===== config.mk =====
export PLATFORM = asap7
export DESIGN_NAME = hazard_fwd_unit_flat
export DESIGN_NICKNAME = d
export VERILOG_FILES = /design/src/rtl/hazard_fwd_unit_pkg.sv /design/src/rtl/hazard_fwd_unit_if.sv /design/src/rtl/hazard_fwd_unit_fwd_select.sv /design/src/rtl/hazard_fwd_unit.sv /design/src/flat_wrapper.sv
export SDC_FILE = /design/constraint.sdc
export NUM_CORES = 1
export LEC_CHECK = 0
export BUFFER_PORTS_ARGS = -buffer_cell BUFx2_ASAP7_75t_R
export CAP_MARGIN = 10
export CORE_ASPECT_RATIO = 0.6
export CORE_UTILIZATION = 60
export CORNER = BC
export DETAILED_ROUTE_END_ITERATION = 6
export PLACE_DENSITY = 0.87
export SLEW_MARGIN = 20
export SYNTH_ARGS = -nofsm -noshare
export SYNTH_HDL_FRONTEND = slang
export SYNTH_SLANG_ARGS = --single-unit

===== constraint.sdc =====
# times in ps, capacitances in fF
create_clock -name clk -period 360 [get_ports clk]
set_input_delay 18 -clock clk [delete_from_list [all_inputs] [get_ports clk]]
set_output_delay 18 -clock clk [all_outputs]
set_load 2 [all_outputs]

===== src/rtl/hazard_fwd_unit_pkg.sv =====
// Shared pipeline-control types: forward-select encodings and the EX/MEM shadow record.
package riscv_pipe_pkg;

    localparam logic [1:0] FWD_RF    = 2'b00;
    localparam logic [1:0] FWD_EXMEM = 2'b01;
    localparam logic [1:0] FWD_MEMWB = 2'b10;

    // rd is stored zero-extended so one shadow layout serves any REG_AW up to this width.
    localparam int unsigned SH_RD_W = 8;

    typedef struct packed {
        logic               valid;
        logic [SH_RD_W-1:0] rd;
        logic               we;
        logic               is_load;
    } shadow_t;

endpackage


===== src/rtl/hazard_fwd_unit_if.sv =====
// ID-stage request and hazard/forward control bundle between the pipeline and the hazard unit.
interface hazard_fwd_unit_if #(
    parameter int unsigned REG_AW = 5,
    parameter int unsigned CNT_W  = 16
);
    logic              id_valid;
    logic [REG_AW-1:0] id_rs1;
    logic [REG_AW-1:0] id_rs2;
    logic              id_use_rs1;
    logic              id_use_rs2;
    logic [REG_AW-1:0] id_rd;
    logic              id_we;
    logic              id_is_load;
    logic              ex_branch_taken;

    logic              stall_if;
    logic              bubble_ex;
    logic              flush_ifid;
    logic [1:0]        fwd_a;
    logic [1:0]        fwd_b;
    logic [CNT_W-1:0]  stall_cnt;
    logic [CNT_W-1:0]  flush_cnt;

    modport master (
        output id_valid, id_rs1, id_rs2, id_use_rs1, id_use_rs2,
               id_rd, id_we, id_is_load, ex_branch_taken,
        input  stall_if, bubble_ex, flush_ifid, fwd_a, fwd_b, stall_cnt, flush_cnt
    );

    modport slave (
        input  id_valid, id_rs1, id_rs2, id_use_rs1, id_use_rs2,
               id_rd, id_we, id_is_load, ex_branch_taken,
        output stall_if, bubble_ex, flush_ifid, fwd_a, fwd_b, stall_cnt, flush_cnt
    );

endinterface


===== src/rtl/hazard_fwd_unit_fwd_select.sv =====
// Compares one ID source register against the EX and MEM shadows.
module fwd_select
    import riscv_pipe_pkg::*;
#(
    parameter int unsigned REG_AW = 5
) (
    input  logic              id_valid,
    input  logic              use_rs,
    input  logic [REG_AW-1:0] rs,
    input  shadow_t           sh_ex,
    input  shadow_t           sh_mem,
    output logic              match_ex,
    output logic              match_mem,
    output logic              load_ex
);

    logic [SH_RD_W-1:0] rs_ext;
    logic               src_live;
    logic               unused_mem_load;

    always_comb begin
        rs_ext          = SH_RD_W'(rs);
        src_live        = id_valid && use_rs && (rs != '0);
        match_ex        = src_live && sh_ex.valid && sh_ex.we && (sh_ex.rd == rs_ext);
        match_mem       = src_live && sh_mem.valid && sh_mem.we && (sh_mem.rd == rs_ext);
        load_ex         = match_ex && sh_ex.is_load;
        unused_mem_load = sh_mem.is_load;
    end

endmodule


===== src/rtl/hazard_fwd_unit.sv =====
// Load-use stall, taken-branch flush, registered EX forward selects and saturating event counters.
module hazard_fwd_unit
    import riscv_pipe_pkg::*;
#(
    parameter int unsigned REG_AW     = 5,
    parameter int unsigned LOAD_STALL = 1,
    parameter int unsigned CNT_W      = 16
) (
    input  logic             clk,
    input  logic             reset,
    hazard_fwd_unit_if.slave bus
);

    localparam logic [2:0] STALL_RELOAD = 3'(LOAD_STALL - 1);

    shadow_t          sh_ex;
    shadow_t          sh_mem;
    shadow_t          id_sh;
    logic [2:0]       cnt;
    logic [1:0]       fwd_a_q;
    logic [1:0]       fwd_b_q;
    logic [CNT_W-1:0] stall_cnt_q;
    logic [CNT_W-1:0] flush_cnt_q;

    logic a_ex, a_mem, a_ld;
    logic b_ex, b_mem, b_ld;
    logic lu, tk, stall, bubble;
    logic [1:0] sel_a, sel_b;

    fwd_select #(.REG_AW(REG_AW)) u_sel_a (
        .id_valid  (bus.id_valid),
        .use_rs    (bus.id_use_rs1),
        .rs        (bus.id_rs1),
        .sh_ex     (sh_ex),
        .sh_mem    (sh_mem),
        .match_ex  (a_ex),
        .match_mem (a_mem),
        .load_ex   (a_ld)
    );

    fwd_select #(.REG_AW(REG_AW)) u_sel_b (
        .id_valid  (bus.id_valid),
        .use_rs    (bus.id_use_rs2),
        .rs        (bus.id_rs2),
        .sh_ex     (sh_ex),
        .sh_mem    (sh_mem),
        .match_ex  (b_ex),
        .match_mem (b_mem),
        .load_ex   (b_ld)
    );

    always_comb begin
        lu     = (cnt == '0) && (a_ld || b_ld);
        tk     = bus.ex_branch_taken && sh_ex.valid;
        stall  = !tk && (lu || (cnt != '0));
        bubble = tk || lu || (cnt != '0);

        sel_a = a_ex ? FWD_EXMEM : (a_mem ? FWD_MEMWB : FWD_RF);
        sel_b = b_ex ? FWD_EXMEM : (b_mem ? FWD_MEMWB : FWD_RF);

        id_sh.valid   = bus.id_valid;
        id_sh.rd      = SH_RD_W'(bus.id_rd);
        id_sh.we      = bus.id_we;
        id_sh.is_load = bus.id_is_load;
    end

    always_ff @(posedge clk or posedge reset) begin
        if (reset) begin
            sh_ex       <= '0;
            sh_mem      <= '0;
            cnt         <= '0;
            fwd_a_q     <= FWD_RF;
            fwd_b_q     <= FWD_RF;
            stall_cnt_q <= '0;
            flush_cnt_q <= '0;
        end else begin
            // The back end never stalls, so the shadows advance every cycle.
            sh_mem <= sh_ex;
            sh_ex  <= bubble ? shadow_t'('0) : id_sh;

            // A taken branch makes the stalled ID instruction wrong-path.
            if (tk)
                cnt <= '0;
            else if (lu)
                cnt <= STALL_RELOAD;
            else if (cnt != '0)
                cnt <= cnt - 3'd1;

            fwd_a_q <= bubble ? FWD_RF : sel_a;
            fwd_b_q <= bubble ? FWD_RF : sel_b;

            if (stall && (stall_cnt_q != '1))
                stall_cnt_q <= stall_cnt_q + CNT_W'(1);
            if (tk && (flush_cnt_q != '1))
                flush_cnt_q <= flush_cnt_q + CNT_W'(1);
        end
    end

    assign bus.stall_if   = stall;
    assign bus.bubble_ex  = bubble;
    assign bus.flush_ifid = tk;
    assign bus.fwd_a      = fwd_a_q;
    assign bus.fwd_b      = fwd_b_q;
    assign bus.stall_cnt  = stall_cnt_q;
    assign bus.flush_cnt  = flush_cnt_q;

endmodule

===== src/flat_wrapper.sv =====
// flat-port wrapper written by rule: the top's interface ports become plain ports
module hazard_fwd_unit_flat import riscv_pipe_pkg::*;
#(
    parameter int unsigned REG_AW     = 5,
    parameter int unsigned LOAD_STALL = 1,
    parameter int unsigned CNT_W      = 16
)
  (clk, reset, bus_id_valid, bus_id_rs1, bus_id_rs2, bus_id_use_rs1, bus_id_use_rs2, bus_id_rd, bus_id_we, bus_id_is_load, bus_ex_branch_taken, bus_stall_if, bus_bubble_ex, bus_flush_ifid, bus_fwd_a, bus_fwd_b, bus_stall_cnt, bus_flush_cnt);
  hazard_fwd_unit_if #(.REG_AW(REG_AW), .CNT_W(CNT_W)) bus_i ();
  input  logic clk;
  input  logic reset;
  input wire logic [$bits(bus_i.id_valid)-1:0] bus_id_valid;
  input wire logic [$bits(bus_i.id_rs1)-1:0] bus_id_rs1;
  input wire logic [$bits(bus_i.id_rs2)-1:0] bus_id_rs2;
  input wire logic [$bits(bus_i.id_use_rs1)-1:0] bus_id_use_rs1;
  input wire logic [$bits(bus_i.id_use_rs2)-1:0] bus_id_use_rs2;
  input wire logic [$bits(bus_i.id_rd)-1:0] bus_id_rd;
  input wire logic [$bits(bus_i.id_we)-1:0] bus_id_we;
  input wire logic [$bits(bus_i.id_is_load)-1:0] bus_id_is_load;
  input wire logic [$bits(bus_i.ex_branch_taken)-1:0] bus_ex_branch_taken;
  output wire logic [$bits(bus_i.stall_if)-1:0] bus_stall_if;
  output wire logic [$bits(bus_i.bubble_ex)-1:0] bus_bubble_ex;
  output wire logic [$bits(bus_i.flush_ifid)-1:0] bus_flush_ifid;
  output wire logic [$bits(bus_i.fwd_a)-1:0] bus_fwd_a;
  output wire logic [$bits(bus_i.fwd_b)-1:0] bus_fwd_b;
  output wire logic [$bits(bus_i.stall_cnt)-1:0] bus_stall_cnt;
  output wire logic [$bits(bus_i.flush_cnt)-1:0] bus_flush_cnt;
  assign bus_i.id_valid = bus_id_valid;
  assign bus_i.id_rs1 = bus_id_rs1;
  assign bus_i.id_rs2 = bus_id_rs2;
  assign bus_i.id_use_rs1 = bus_id_use_rs1;
  assign bus_i.id_use_rs2 = bus_id_use_rs2;
  assign bus_i.id_rd = bus_id_rd;
  assign bus_i.id_we = bus_id_we;
  assign bus_i.id_is_load = bus_id_is_load;
  assign bus_i.ex_branch_taken = bus_ex_branch_taken;
  assign bus_stall_if = bus_i.stall_if;
  assign bus_bubble_ex = bus_i.bubble_ex;
  assign bus_flush_ifid = bus_i.flush_ifid;
  assign bus_fwd_a = bus_i.fwd_a;
  assign bus_fwd_b = bus_i.fwd_b;
  assign bus_stall_cnt = bus_i.stall_cnt;
  assign bus_flush_cnt = bus_i.flush_cnt;
  hazard_fwd_unit #(.REG_AW(REG_AW), .LOAD_STALL(LOAD_STALL), .CNT_W(CNT_W)) u_core (.clk(clk), .reset(reset), .bus(bus_i));
endmodule

-- Word-level counts from Yosys, hierarchy flattened
Index checks and enable logic that the tools add are counted.
- input bits: 23
- output and inout bits: 39
- register bits: 60
- word-level logic and storage cells: 64
- muxes and demuxes: 10
- equal/unequal tests: 6
- add/sub/neg operators: 3
- reductions and logical operators: 33
- operators by type and width (kind ; count):
    16-bit by 1-bit adder with 16-bit output, second input constant ; 2
    8-bit by 5-bit equality test with 1-bit output ; 4
    16-bit != test, second input constant ; 2
    1-bit logical AND ; 23
    2-bit two-way mux ; 6
    11-bit two-way mux ; 1
    5-bit nonzero test ; 2
    3-bit two-way mux ; 3
    3-bit nonzero test ; 2
    1-bit logical OR ; 4
    3-bit logical NOT ; 1
    3-bit by 1-bit subtractor with 3-bit output, second input constant ; 1
    1-bit logical NOT ; 1

-- Depth between registers and ports, before layout
Gate-level depths: netlist of run 1.
- word-level depth: 11
- depth in mapped cells: 8
- depth with buffers taken out: 8

-- By module
From an unflattened synthesis of run 1, not the netlist that was laid out.
- cell total of the unflattened synthesis: 287
- area total of the unflattened synthesis: 42.603 um2
- by module, submodules not included (module ; sequential area each (um2) ; cells each ; area each (um2) ; instances):
    hazard_fwd_unit ; 20.849 ; 237 ; 36.421 ; 1
    fwd_select ; 0.000 ; 25 ; 3.091 ; 2

-- Least setup slack after synthesis of run 1
Ideal clock, no wire load.
- path type: register to register
- start: reg u_core.sh_ex[4] (netlist name)
- end: reg u_core.stall_cnt_q[12], in the netlist u_core.bus.stall_cnt[12]
- data required time: 344.7 ps
- stages on the path, launching flop included: 8
- setup slack: 105.1 ps
- arrival: 239.6 ps
- setup time: 15.3 ps
- buffers on the path: 0
- clock period less this slack: 254.9 ps
- cells stage by stage: DFFASRHQNx1 XNOR2x2 OR4x1 OR5x1 AO31x2 OR3x2 OR5x1 XNOR2x1
- cells in the longest elaborated chain, start to end: 8
- elaborated cells between the ends (all ways): 11
- those cells by class: 2 x eq/ne; 9 x reduce/logical
- RTL lines (element ; RTL line ; RTL):
    8-bit by 5-bit equality test with 1-bit output ; hazard_fwd_unit_fwd_select.sv:24 ; match_ex = src_live && sh_ex.valid && sh_ex.we && (sh_ex.rd == rs_ext);
    1-bit logical AND ; hazard_fwd_unit_fwd_select.sv:24 ;
    1-bit logical AND ; hazard_fwd_unit_fwd_select.sv:26 ; load_ex = match_ex && sh_ex.is_load;
    1-bit logical OR (*) ; hazard_fwd_unit.sv:53 ; lu = (cnt == '0) && (a_ld || b_ld);
    1-bit logical AND (*) ; hazard_fwd_unit.sv:53 ;
    1-bit logical OR (*) ; hazard_fwd_unit.sv:55 ; stall = !tk && (lu || (cnt != '0));
    1-bit logical AND (*) ; hazard_fwd_unit.sv:55 ;
    1-bit logical AND (*) ; hazard_fwd_unit.sv:92 ; if (stall && (stall_cnt_q != '1))
    to (signal assigned) ; hazard_fwd_unit.sv:93 ; stall_cnt_q <= stall_cnt_q + CNT_W'(1);
    to (decl) ; hazard_fwd_unit.sv:22 ; logic [CNT_W-1:0] stall_cnt_q;
Mark *: on every way between the ends. The rest lies on a longest branch, timed or not.
A chain may end at the register's enable or synchronous reset.

-- Final worst setup path of run 1
- start: reg u_core.sh_ex[4] (netlist name)
- end: out bus_bubble_ex
- cells in the longest elaborated chain, start to end: 7
- elaborated cells between the ends (all ways): 10
- those cells by class: 2 x eq/ne; 8 x reduce/logical
- RTL lines (element ; RTL line ; RTL):
    8-bit by 5-bit equality test with 1-bit output ; hazard_fwd_unit_fwd_select.sv:24 ;
    1-bit logical AND ; hazard_fwd_unit_fwd_select.sv:24 ;
    1-bit logical AND ; hazard_fwd_unit_fwd_select.sv:26 ;
    1-bit logical OR (*) ; hazard_fwd_unit.sv:53 ;
    1-bit logical AND (*) ; hazard_fwd_unit.sv:53 ;
    1-bit logical OR (*) (2 in a row) ; hazard_fwd_unit.sv:56 ; bubble = tk || lu || (cnt != '0);
    to (decl) ; flat_wrapper.sv:22 ; output wire logic [$bits(bus_i.bubble_ex)-1:0] bus_bubble_ex;
Marks and branches as above.

==> out/qor.yml, run 1 <==
outcome:
  outcome: "completed"
detailed_routing:
  post_drt_wl_per_cell_um: 1.78
  drt_first_pass_iters: 3
  drtIter0Drc: 82
  post-route-drc-count: 0
  wl_um: 760
  final_antenna_net_count: 0
  dr_total_vias: 2754
  routed_via_density: 6.46
critical_path:
  crit_type: "reg -> out"
  cp_top_family: "simple AND/OR/NAND/NOR gates"
  crit_buf_inv: 2
  crit_arrival_ps: 260
  required_ps: 342
  r2r_slack_ps: 87
  cp_slowest_cell: "DFFASRHQNx1"
  crit_end: "bus_bubble_ex"
  reg2reg_depth: 7
  r2r_start: "u_core.sh_ex[4]"
  cp-startpoint: "u_core.sh_ex[4]"
  crit_path_end_kind: "output port"
  r2r-end: "u_core.bus.stall_cnt[12]"
  slowest_delay_ps: 56
  crit_chain: "XNOR2x2 -> OR4x1 -> OR5x1 -> AO21x1 -> AND3x1 -> INVx1 -> BUFx2"
  path_max_fanout: 4
  cp.depth: 7
  startpoint_type: "flip-flop"
yosys:
  syn_avg_cell_area_um2: 0.161
  yosysWarnings: 1
  syn_area_um2: 39.2
  postSynthCellCount: 244
  seq_area_frac_synth: 0.522
  synth_seq_cells: 54
  synthDistinctLibCells: 29
floorplanning:
  die_area_um2: 103
  core_area_um2: 61.6
  initial_utilization: 0.637
  dieWidth_um: 12.4
  num_io_pins: 62
  die_h_um: 8.26
  fp-row-count: 22
sta:
  hold_viol: 0
  finClkSkew_ps: 4.89
  maxSlewViolCount: 0
  setup-violations-final: 0
  whs_ps: 5.31
  slew_headroom: 0.422
  min_period_ps: 278
  rsz0062_at_grt: "no"
  fin_tns_setup_ps: 0
  fin_crit_sh: 0.771
  fmax_ghz: 3.60
  tightest_slew_ps: 185
power_and_ir_drop:
  leakagePower_uw: 0.0270
  power_uw: 473
  ir_drop_mv: 5.73
  p_seq_frac: 0.475
  p_sw_frac: 0.319
  pwr-share-comb: 0.267
  switching_power_uw: 151
  power-per-cell-area_nw_per_um2: 9590
  p_int_uw: 322
  p_clk_frac: 0.258
finish:
  fin_cells: 426
  final_net_count: 404
  num_antenna_cells: 0
  stdcell_area_um2: 49.3
  area_growth_pct: 25.7
  layout-drive-gt1-share: 0.387
clocking:
  cts_tree: "done"
  clk_latency_ps: 44
  ctsHtreeMaxLevel: 2
  cts-buffers-inserted: 5
  clockBufferDepth: 2
  cts_root_buf: "BUFx2"
  clock_sinks: 54
  clk_pin_slew_ps: 31
placed_design:
  io_buffers: 61
  dpl_cell_area_um2: 47.3
  dp_hpwl_um: 544
  gp_congestion: 0.505
  dpl.cell_count: 402
global_routing:
  grt_pass1_vias: 2485
  grt_max_degree: 31
  grt-ovfl-total: 0
  grtUsageTotal: 0.0964
  grt_pass1_wl_um: 1240
job:
  cap_violations: 0
min_path:
  hp-class: "in -> reg"
==> sequential cells by signal, indices dropped and copies added (netlist names) <==
| signal | flops |
|---|---|
| u_core.bus.fwd_a | 2 |
| u_core.bus.stall_cnt | 16 |
| u_core.sh_ex | 8 |
| u_core.bus.flush_cnt | 16 |
| u_core.sh_mem | 7 |
| u_core.cnt | 3 |
| u_core.bus.fwd_b | 2 |
==> cell families (layout without fill, tap and decap cells) <==
group,count (synthesis),count (layout),synth area share
AND/OR/NAND/NOR,82,82,0.204
XOR/XNOR,42,42,0.174
buffers and inverters,52,137,0.0591
flip-flops,54,54,0.522
AO/OA/AOI/OAI,13,13,0.0401
other,1,54,0.00111
==> worst register-to-register path: cells and delay by family, from the launching register on <==
kind,cells,stage delay (ps)
simple gates,4,140
flops,1,56
compound gates,1,25
xor+xnor,2,40
==> worst min-delay path by stage <==
stage	startpoint	endpoint	slack (ps)	depth (start not counted)
final	bus_id_rd[0]	u_core.sh_ex[2]	5	4
after global placement	bus_id_rd[0]	u_core.sh_ex[2]	29	2
after global routing	bus_id_rd[0]	u_core.sh_ex[2]	2	4
after detailed placement	bus_id_is_load	u_core.sh_ex[0]	29	2
after CTS	bus_id_rd[2]	u_core.sh_ex[4]	5	4
after floorplan	bus_id_is_load	u_core.sh_ex[0]	17	1
==> per-layer routing <==
metal	up-vias	GRT usage	wire, µm
M7	-	0	0
M6	0	0	0
M5	0	0.0275	28
M4	41	0.0357	94
M3	230	0.181	365
M2	1493	0.232	272
M1	990	-	-
==> final cells by class <==
| type | instances | area [µm²] |
|---|---|---|
| multi-input combinational | 137 | 16.4 |
| sequential | 54 | 20.5 |
| tie | 54 | 2.36 |
| clock buffer | 8 | 0.846 |
| timing repair buffer | 78 | 5.70 |
| fill | 293 | 12.3 |
| inverter | 51 | 2.25 |
| tap | 44 | 1.28 |
==> through the flow <==
step                utilization  worst slack (ps)
floorplan                     -               105
global placement          0.768              99.5
detailed placement        0.768              96.1
CTS                       0.801              85.9
global route              0.801              74.5
finish                    0.801              82.3
==> cells in the mapped netlist <==
cell type / n / area, µm²
OR3x2: 3 / 0.306
BUFx2: 1 / 0.0729
NAND2x1: 4 / 0.350
OR4x1: 6 / 0.612
AND3x1: 13 / 1.14
OR2x2: 6 / 0.525
AO31x2: 1 / 0.233
NOR2x1: 13 / 1.14
NAND3x1: 2 / 0.321
OA211x2: 1 / 0.117
AO21x1: 2 / 0.175
TIEHIx1: 1 / 0.0437
OA21x2: 2 / 0.204
INVx2: 1 / 0.0583
OAI21x1: 4 / 0.467
OR2x4: 1 / 0.117
INVx1: 50 / 2.19
AOI21x1: 2 / 0.233
XNOR2x2: 36 / 5.77
AOI22x1: 1 / 0.146
OR5x1: 10 / 1.17
OR3x4: 3 / 0.394
OR4x2: 2 / 0.233
XNOR2x1: 6 / 1.05
AND4x2: 1 / 0.117
DFFASRHQNx1: 54 / 20.5
OR3x1: 12 / 1.05
AND2x2: 5 / 0.437
AND4x1: 1 / 0.102
==> power groups by stage <==
stage / Combinational, µW / Clock [µW] / Sequential, µW
4_1_cts: 125 / 122 / 223
5_1_grt: 132 / 129 / 225
3_5_place_dp: 121 / 0 / 229
2_1_floorplan: 89.1 / 0 / 225
6_report: 126 / 122 / 224
3_3_place_gp: 120 / 0 / 228
==> layout by cell type, fill, tap and decap left out, drive strengths merged <==
| cell | Yosys | layout |
|---|---|---|
| BUF | 1 | 86 |
| DFFASRHQN | 54 | 54 |
| TIEHI | 1 | 54 |
| INV | 51 | 51 |
| XNOR2 | 42 | 42 |
| OR3 | 18 | 18 |
| NOR2 | 13 | 13 |
| AND3 | 13 | 13 |
| OR5 | 10 | 10 |
| OR4 | 8 | 8 |
| OR2 | 7 | 7 |
| AND2 | 5 | 5 |
| NAND2 | 4 | 4 |
| OAI21 | 4 | 4 |
| NAND3 | 2 | 2 |
| AO21 | 2 | 2 |
| OA21 | 2 | 2 |
| AOI21 | 2 | 2 |
| AND4 | 2 | 2 |
| AO31 | 1 | 1 |
| AOI22 | 1 | 1 |
| OA211 | 1 | 1 |
==> repair_timing <==
item | in CTS | in global routing
hold buffers | 16 | 0
resized for setup | 0 | 0
hold endpoints to repair | 8 | 0
setup buffers | 0 | 0
setup endpoints to repair | 0 | 0
No activity file was read; power rests on OpenSTA's default activity.
==> run 2: changes to the inputs <==
--- a/config.mk
+++ b/config.mk
@@ -8,10 +8,10 @@
 export BUFFER_PORTS_ARGS = -buffer_cell BUFx2_ASAP7_75t_R
 export CAP_MARGIN = 10
 export CORE_ASPECT_RATIO = 0.6
-export CORE_UTILIZATION = 60
+export CORE_UTILIZATION = 56
 export CORNER = BC
 export DETAILED_ROUTE_END_ITERATION = 6
-export PLACE_DENSITY = 0.87
+export PLACE_DENSITY = 0.82
 export SLEW_MARGIN = 20
 export SYNTH_ARGS = -nofsm -noshare
 export SYNTH_HDL_FRONTEND = slang
==> constraint.sdc (replaced) <==
# times in ps, capacitances in fF
create_clock -name clk -period 270 [get_ports clk]
set_input_delay 13.5 -clock clk [delete_from_list [all_inputs] [get_ports clk]]
set_output_delay 13.5 -clock clk [all_outputs]
set_load 2 [all_outputs]
==> run 2 against run 1 <==
Clock power increased by 16%. Count of clock-buffer cells in the layout down 1. Total power increased by 32%. Clock skew is 1.7 ps lower. Wire length is 4.3% lower. Highest routed layer unchanged. Largest power group unchanged. The flow now finishes with violations (negative hold slack). Critical path depth grew 1. Critical path type is now reg -> reg. Setup slack got worse by 81 ps. Core utilization is 3.5 points lower. Via count down 0.54%. Register-to-register slack worse by 86 ps. Sequential power grew 29%.
==> out/qor.yml, run 2 (synthesized netlist as in run 1, its figures left out) <==
sta:
  rsz0062_at_grt: "yes"
  maxSlewViolCount: 0  # unchanged
  min_period_ps: 269
  tightest_slew_ps: 136  # -48.7 ps
  setup-violations-final: 0  # unchanged
  fin_ws_ps: 1.30  # -81.0 ps
  fmax_ghz: 3.72
  fin_crit_sh: 0.995
  whs_ps: -0.363  # -5.67 ps
  finClkSkew_ps: 3.17  # -1.72 ps
  hold_viol: 1  # +1
  slew_headroom: 0.574  # +0.152
power_and_ir_drop:
  p_int_uw: 425  # +32%
  pwr-share-comb: 0.306  # +0.039
  p_clk_frac: 0.228  # -0.030
  power_uw: 622  # +32%
  ir_drop_mv: 8.56  # +49%
  leakagePower_uw: 0.0292  # +8.1%
  switching_power_uw: 197  # +31%
  p_sw_frac: 0.317  # -0.00216
  p_seq_frac: 0.466  # -0.009
  power-per-cell-area_nw_per_um2: 12200  # +27%
clocking:
  cts-buffers-inserted: 5  # unchanged
  clk_latency_ps: 44  # about the same
  cts_tree: "done"
  ctsHtreeMaxLevel: 2  # unchanged
  cts_root_buf: "BUFx4"
  clockBufferDepth: 2  # unchanged
  clock_sinks: 54  # unchanged
  clk_pin_slew_ps: 21  # -10 ps
global_routing:
  grt-busiest-layer: "M2"
  grt_max_degree: 34  # +9.7%
  grt_use_m3: 0.170  # -0.0114
  grt_use_m2: 0.193  # -0.0389
  grt-ovfl-total: 0  # unchanged
  grt_pass1_wl_um: 1200  # -3.1%
  grtUsageTotal: 0.0875  # -0.00890
  groute.layer.m4.usage: 0.0351  # -0.000557
  grt_pass1_vias: 2615  # +5.2%
placed_design:
  io_buffers: 61  # unchanged
  place_ws_ps: 10.7  # -85.4 ps
  dp_hpwl_um: 564  # +3.6%
  gp_congestion: 0.548  # +8.7%
  dpl_cell_area_um2: 48.1  # +1.7%
detailed_routing:
  routed_via_density: 6.10  # -5.6%
  final_antenna_net_count: 0  # unchanged
  post_drt_wl_per_cell_um: 1.62  # -9.2%
  dr_total_vias: 2739  # -0.54%
  wl_um: 727  # -4.3%
  drtIter0Drc: 58  # -29%
  drt_first_pass_iters: 4  # +1
  post-route-drc-count: 0  # unchanged
critical_path:
  path_max_fanout: 7  # +3
  r2r_slack_ps: 1  # -86 ps
  crit_arrival_ps: 300  # +40 ps
  startpoint_type: "flip-flop"
  required_ps: 301  # -41 ps
  crit_type: "reg -> reg"
  crit_path_end_kind: "flip-flop"
finish:
  multi_input_area_um2: 16.4  # unchanged
  layout-drive-gt1-share: 0.419  # +0.0319
  area_growth_pct: 30.2
  seq_area_um2: 20.5  # unchanged
  layout_common_cells: "BUFx2 (83), DFFASRHQNx1 (54), TIEHIx1 (54)"
  final_common_cell: "BUFx2"
  final_net_count: 426  # +5.4%
  stdcell_area_um2: 51.1  # +3.6%
  fillers: 339  # +16%
  num_antenna_cells: 0  # unchanged
floorplanning:
  core_area_um2: 66.7  # +8.4%
  num_io_pins: 62  # unchanged
  fp-row-count: 23  # +4.5%
  die_h_um: 8.48  # +2.7%
  initial_utilization: 0.588  # -0.0491
  dieWidth_um: 12.8  # +3.0%
  die_area_um2: 109  # +5.7%
min_path:
  hp-class: "in -> async"
outcome:
  outcome: "complete, but fails checks"
  failed_checks: "negative hold slack"
job:
  cap_violations: 0  # unchanged
[run 2: layer usage]
layer / wire length (µm) / vias up / part of all wire
M7: 0 / - / 0
M6: 0 / 0 / 0
M5: 36 / 0 / 0.050
M4: 78 / 45 / 0.11
M3: 343 / 176 / 0.47
M2: 269 / 1486 / 0.37
M1: - / 1032 / -
[run 2: final timing paths]
path,from,to,cells past startpoint
min in group clk,bus_id_rd[4],u_core.sh_ex[6],4
worst min register to register,u_core.sh_ex[1],u_core.sh_mem[1],1
worst min-delay path,reset,u_core.bus.stall_cnt[1],2
worst max-delay path,u_core.sh_ex[3],u_core.bus.stall_cnt[12],8
max in group asynchronous,reset,u_core.sh_mem[4],3
worst max register to register,u_core.sh_ex[3],u_core.bus.stall_cnt[12],8
[run 2: final cells by class]
type                       count  share of cell area
multi-input combinational    137               0.321
sequential                    54               0.401
tie                           54              0.0462
inverter                      51              0.0439
clock buffer                   7              0.0128
timing repair buffer         100               0.149
tap                           46              0.0262
[run 2: critical path, cell delays in order, from the launching register on]
cell         delay [ps]
DFFASRHQNx1          52
XNOR2x2              28
OR4x1                26
OR5x1                36
BUFx3                16
AO31x2               20
OR3x2                30
OR5x1                36
XNOR2x1              10
[run 2: power groups by stage]
stage	combinational, µW	sequential [µW]	clock, µW
2_1_floorplan	119	300	0
3_3_place_gp	181	297	0
3_5_place_dp	183	297	0
4_1_cts	189	290	143
5_1_grt	200	292	151
6_report	191	290	142
[run 2: stage by stage]
stage	std cells	util	hold WS (ps)	setup TNS, ps
after floorplan	297	-	12.3	0
after global placement	412	0.721	24.1	0
after detailed placement	412	0.721	24.2	0
after CTS	439	0.754	0.0424	-1.08
after global routing	449	0.766	-0.130	-21.5
final	449	0.766	-0.363	0
[run 2: repair_timing]
item                                    CTS  global route
endpoints found under the setup margin    1             8
pin swaps                                 5            17
hold buffers                             16             5
resized for setup                         0             1
setup buffers                             4             5
hold endpoints to repair                  8             5
==> run 3: changes to the inputs <==
==> constraint.sdc (replaced) <==
# times in ps, capacitances in fF
create_clock -name clk -period 270 [get_ports clk]
set_input_delay 13.5 -clock clk [delete_from_list [all_inputs] [get_ports clk]]
set_output_delay 13.5 -clock clk [all_outputs]
set_load 1 [all_outputs]
==> run 3 against run 2 <==
The run still ends with negative hold slack unresolved. Register-to-register slack gained 7 ps. Setup slack lost 0.21 ps. Clock power is essentially flat. Hold slack lost 0.46 ps. Sequential share of layout area grew 0.42 points. Sequential cell count is the same. Largest power group unchanged.
==> out/qor.yml, run 3 (synthesized netlist as in run 1, its figures left out) <==
finish:
  area_growth_pct: 28.9
  layout_common_cells: "BUFx2 (83), DFFASRHQNx1 (54), TIEHIx1 (54)"
  final_common_cell: "BUFx2"
  seq_area_um2: 20.5  # unchanged
  num_antenna_cells: 0  # unchanged
  fin_cells: 443  # -1.3%
  final_net_count: 420  # -1.4%
  multi_input_area_um2: 16.4  # unchanged
  layout-drive-gt1-share: 0.411  # -0.00878
  fillers: 337  # -0.59%
critical_path:
  crit_arrival_ps: 255  # -44 ps
  cp-startpoint: "u_core.sh_ex[3]"
  r2r_start: "u_core.sh_ex[2]"
  path_max_fanout: 3  # -4
  startpoint_type: "flip-flop"
  crit_type: "reg -> out"
  required_ps: 257  # -44 ps
  crit_path_end_kind: "output port"
detailed_routing:
  wl_um: 720  # -0.96%
  dr_wl_m4_um: 79  # +1.3%
  final_antenna_net_count: 0  # unchanged
  post-route-drc-count: 0  # unchanged
  m3WireLength_um: 337  # -1.7%
  drtIter0Drc: 62  # +6.9%
  routed_via_density: 6.14  # +0.73%
  post_drt_wl_per_cell_um: 1.63  # +0.38%
  drt-m2-wl_um: 267  # -0.74%
  dr_total_vias: 2722  # -0.62%
  drt_first_pass_iters: 4  # unchanged
  top_layer: "M5"
power_and_ir_drop:
  power-per-cell-area_nw_per_um2: 12100  # -0.51%
  p_int_uw: 425  # -0.11%
  pwr-share-comb: 0.296  # -0.010
  ir_drop_mv: 8.43  # -1.5%
  p_seq_frac: 0.473  # +0.007
  switching_power_uw: 188  # -4.6%
  p_clk_frac: 0.231  # +0.003
  leakagePower_uw: 0.0283  # -3.2%
  p_sw_frac: 0.307  # -0.00985
clocking:
  clk_latency_ps: 44  # about the same
  cts_tree: "done"
  clock_sinks: 54  # unchanged
  ctsHtreeMaxLevel: 2  # unchanged
  clk_pin_slew_ps: 21  # about the same
  cts_root_buf: "BUFx4"
  clockBufferDepth: 2  # unchanged
  cts-buffers-inserted: 5  # unchanged
sta:
  fmax_ghz: 3.72  # about the same
  finClkSkew_ps: 3.06  # -0.110 ps
  fin_crit_sh: 0.996  # about the same
  tightest_slew_ps: 137  # +0.588 ps
  hold_viol: 2  # +1
  maxSlewViolCount: 0  # unchanged
  min_period_ps: 269  # +0.210 ps
  rsz0062_at_grt: "yes"
  setup-violations-final: 0  # unchanged
  fin_tns_setup_ps: 0  # unchanged
  slew_headroom: 0.572  # -0.00184
  whs_ps: -0.827  # -0.464 ps
  fin_ws_ps: 1.09  # -0.210 ps
job:
  cap_violations: 0  # unchanged
placed_design:
  place_ws_ps: 10.7  # unchanged
  dp_hpwl_um: 564  # unchanged
  dpl.cell_count: 412  # unchanged
  io_buffers: 61  # unchanged
  gp_congestion: 0.548  # unchanged
floorplanning:
  die_area_um2: 109  # unchanged
  dieWidth_um: 12.8  # unchanged
  initial_utilization: 0.588  # unchanged
  num_io_pins: 62  # unchanged
  die_h_um: 8.48  # unchanged
  core_area_um2: 66.7  # unchanged
  fp-row-count: 23  # unchanged
min_path:
  hp-class: "in -> async"
global_routing:
  grt-ovfl-total: 0  # unchanged
  grt_pass1_vias: 2601  # -0.54%
  grtUsageTotal: 0.0870  # -0.000469
  grt_max_degree: 34  # unchanged
  grt_pass1_wl_um: 1190  # -0.50%
outcome:
  outcome: "complete, but fails checks"
  failed_checks: "negative hold slack"
run 3: power by group through the flow:
stage	Combinational (µW)	Sequential [µW]	Clock, µW
2_1_floorplan	110	300	0
3_3_place_gp	172	297	0
3_5_place_dp	174	297	0
4_1_cts	180	290	143
5_1_grt	191	292	151
6_report	181	290	142
run 3: timing repair:
item	4_1_cts	5_1_grt
endpoints found under the hold margin	8	5
pin swaps	9	1
resized for setup	0	1
endpoints found under the setup margin	1	1
hold buffers	16	5
setup buffers	2	1
run 3: through the flow:
step	utilization	power [µW]	hold slack (ps)	instance area [µm²]
6_report	0.758	613	-0.827	50.6
5_1_grt	0.758	634	-0.130	50.6
4_1_cts	0.751	613	0.0424	50.1
3_5_place_dp	0.721	472	24.2	48.1
3_3_place_gp	0.721	468	24.1	48.1
2_1_floorplan	-	411	12.3	41.6
run 3: critical path, cell delays in order, from the launching register on:
cell         delay, ps
DFFASRHQNx1         52
XNOR2x2             28
OR4x1               24
OR5x1               38
BUFx3               18
AO21x1              17
AND3x1              16
INVx1                7
BUFx3               12
run 3: worst paths after layout:
path / slack [ps] / cells past startpoint / end
max in group asynchronous: 201 / 3 / u_core.sh_ex[10]
worst max-delay path: 1 / 8 / bus_bubble_ex
worst min register to register: 38 / 1 / u_core.sh_mem[1]
worst max register to register: 9 / 7 / u_core.bus.stall_cnt[12]
min in group clk: -0.09 / 4 / u_core.sh_ex[6]
worst min-delay path: -0.8 / 2 / u_core.bus.stall_cnt[1]
run 3: metal layers:
metal,global-route usage,up-vias
M1,-,1019
M2,0.193,1476
M3,0.167,182
M4,0.0351,45
M5,0.0332,0
M6,0,0
M7,0,-
run 3: area by class of cell:
type,instances,share of cell area
sequential,54,0.405
tie,54,0.0467
timing repair buffer,94,0.140
clock buffer,7,0.0130
multi-input combinational,137,0.324
inverter,51,0.0444
tap,46,0.0265
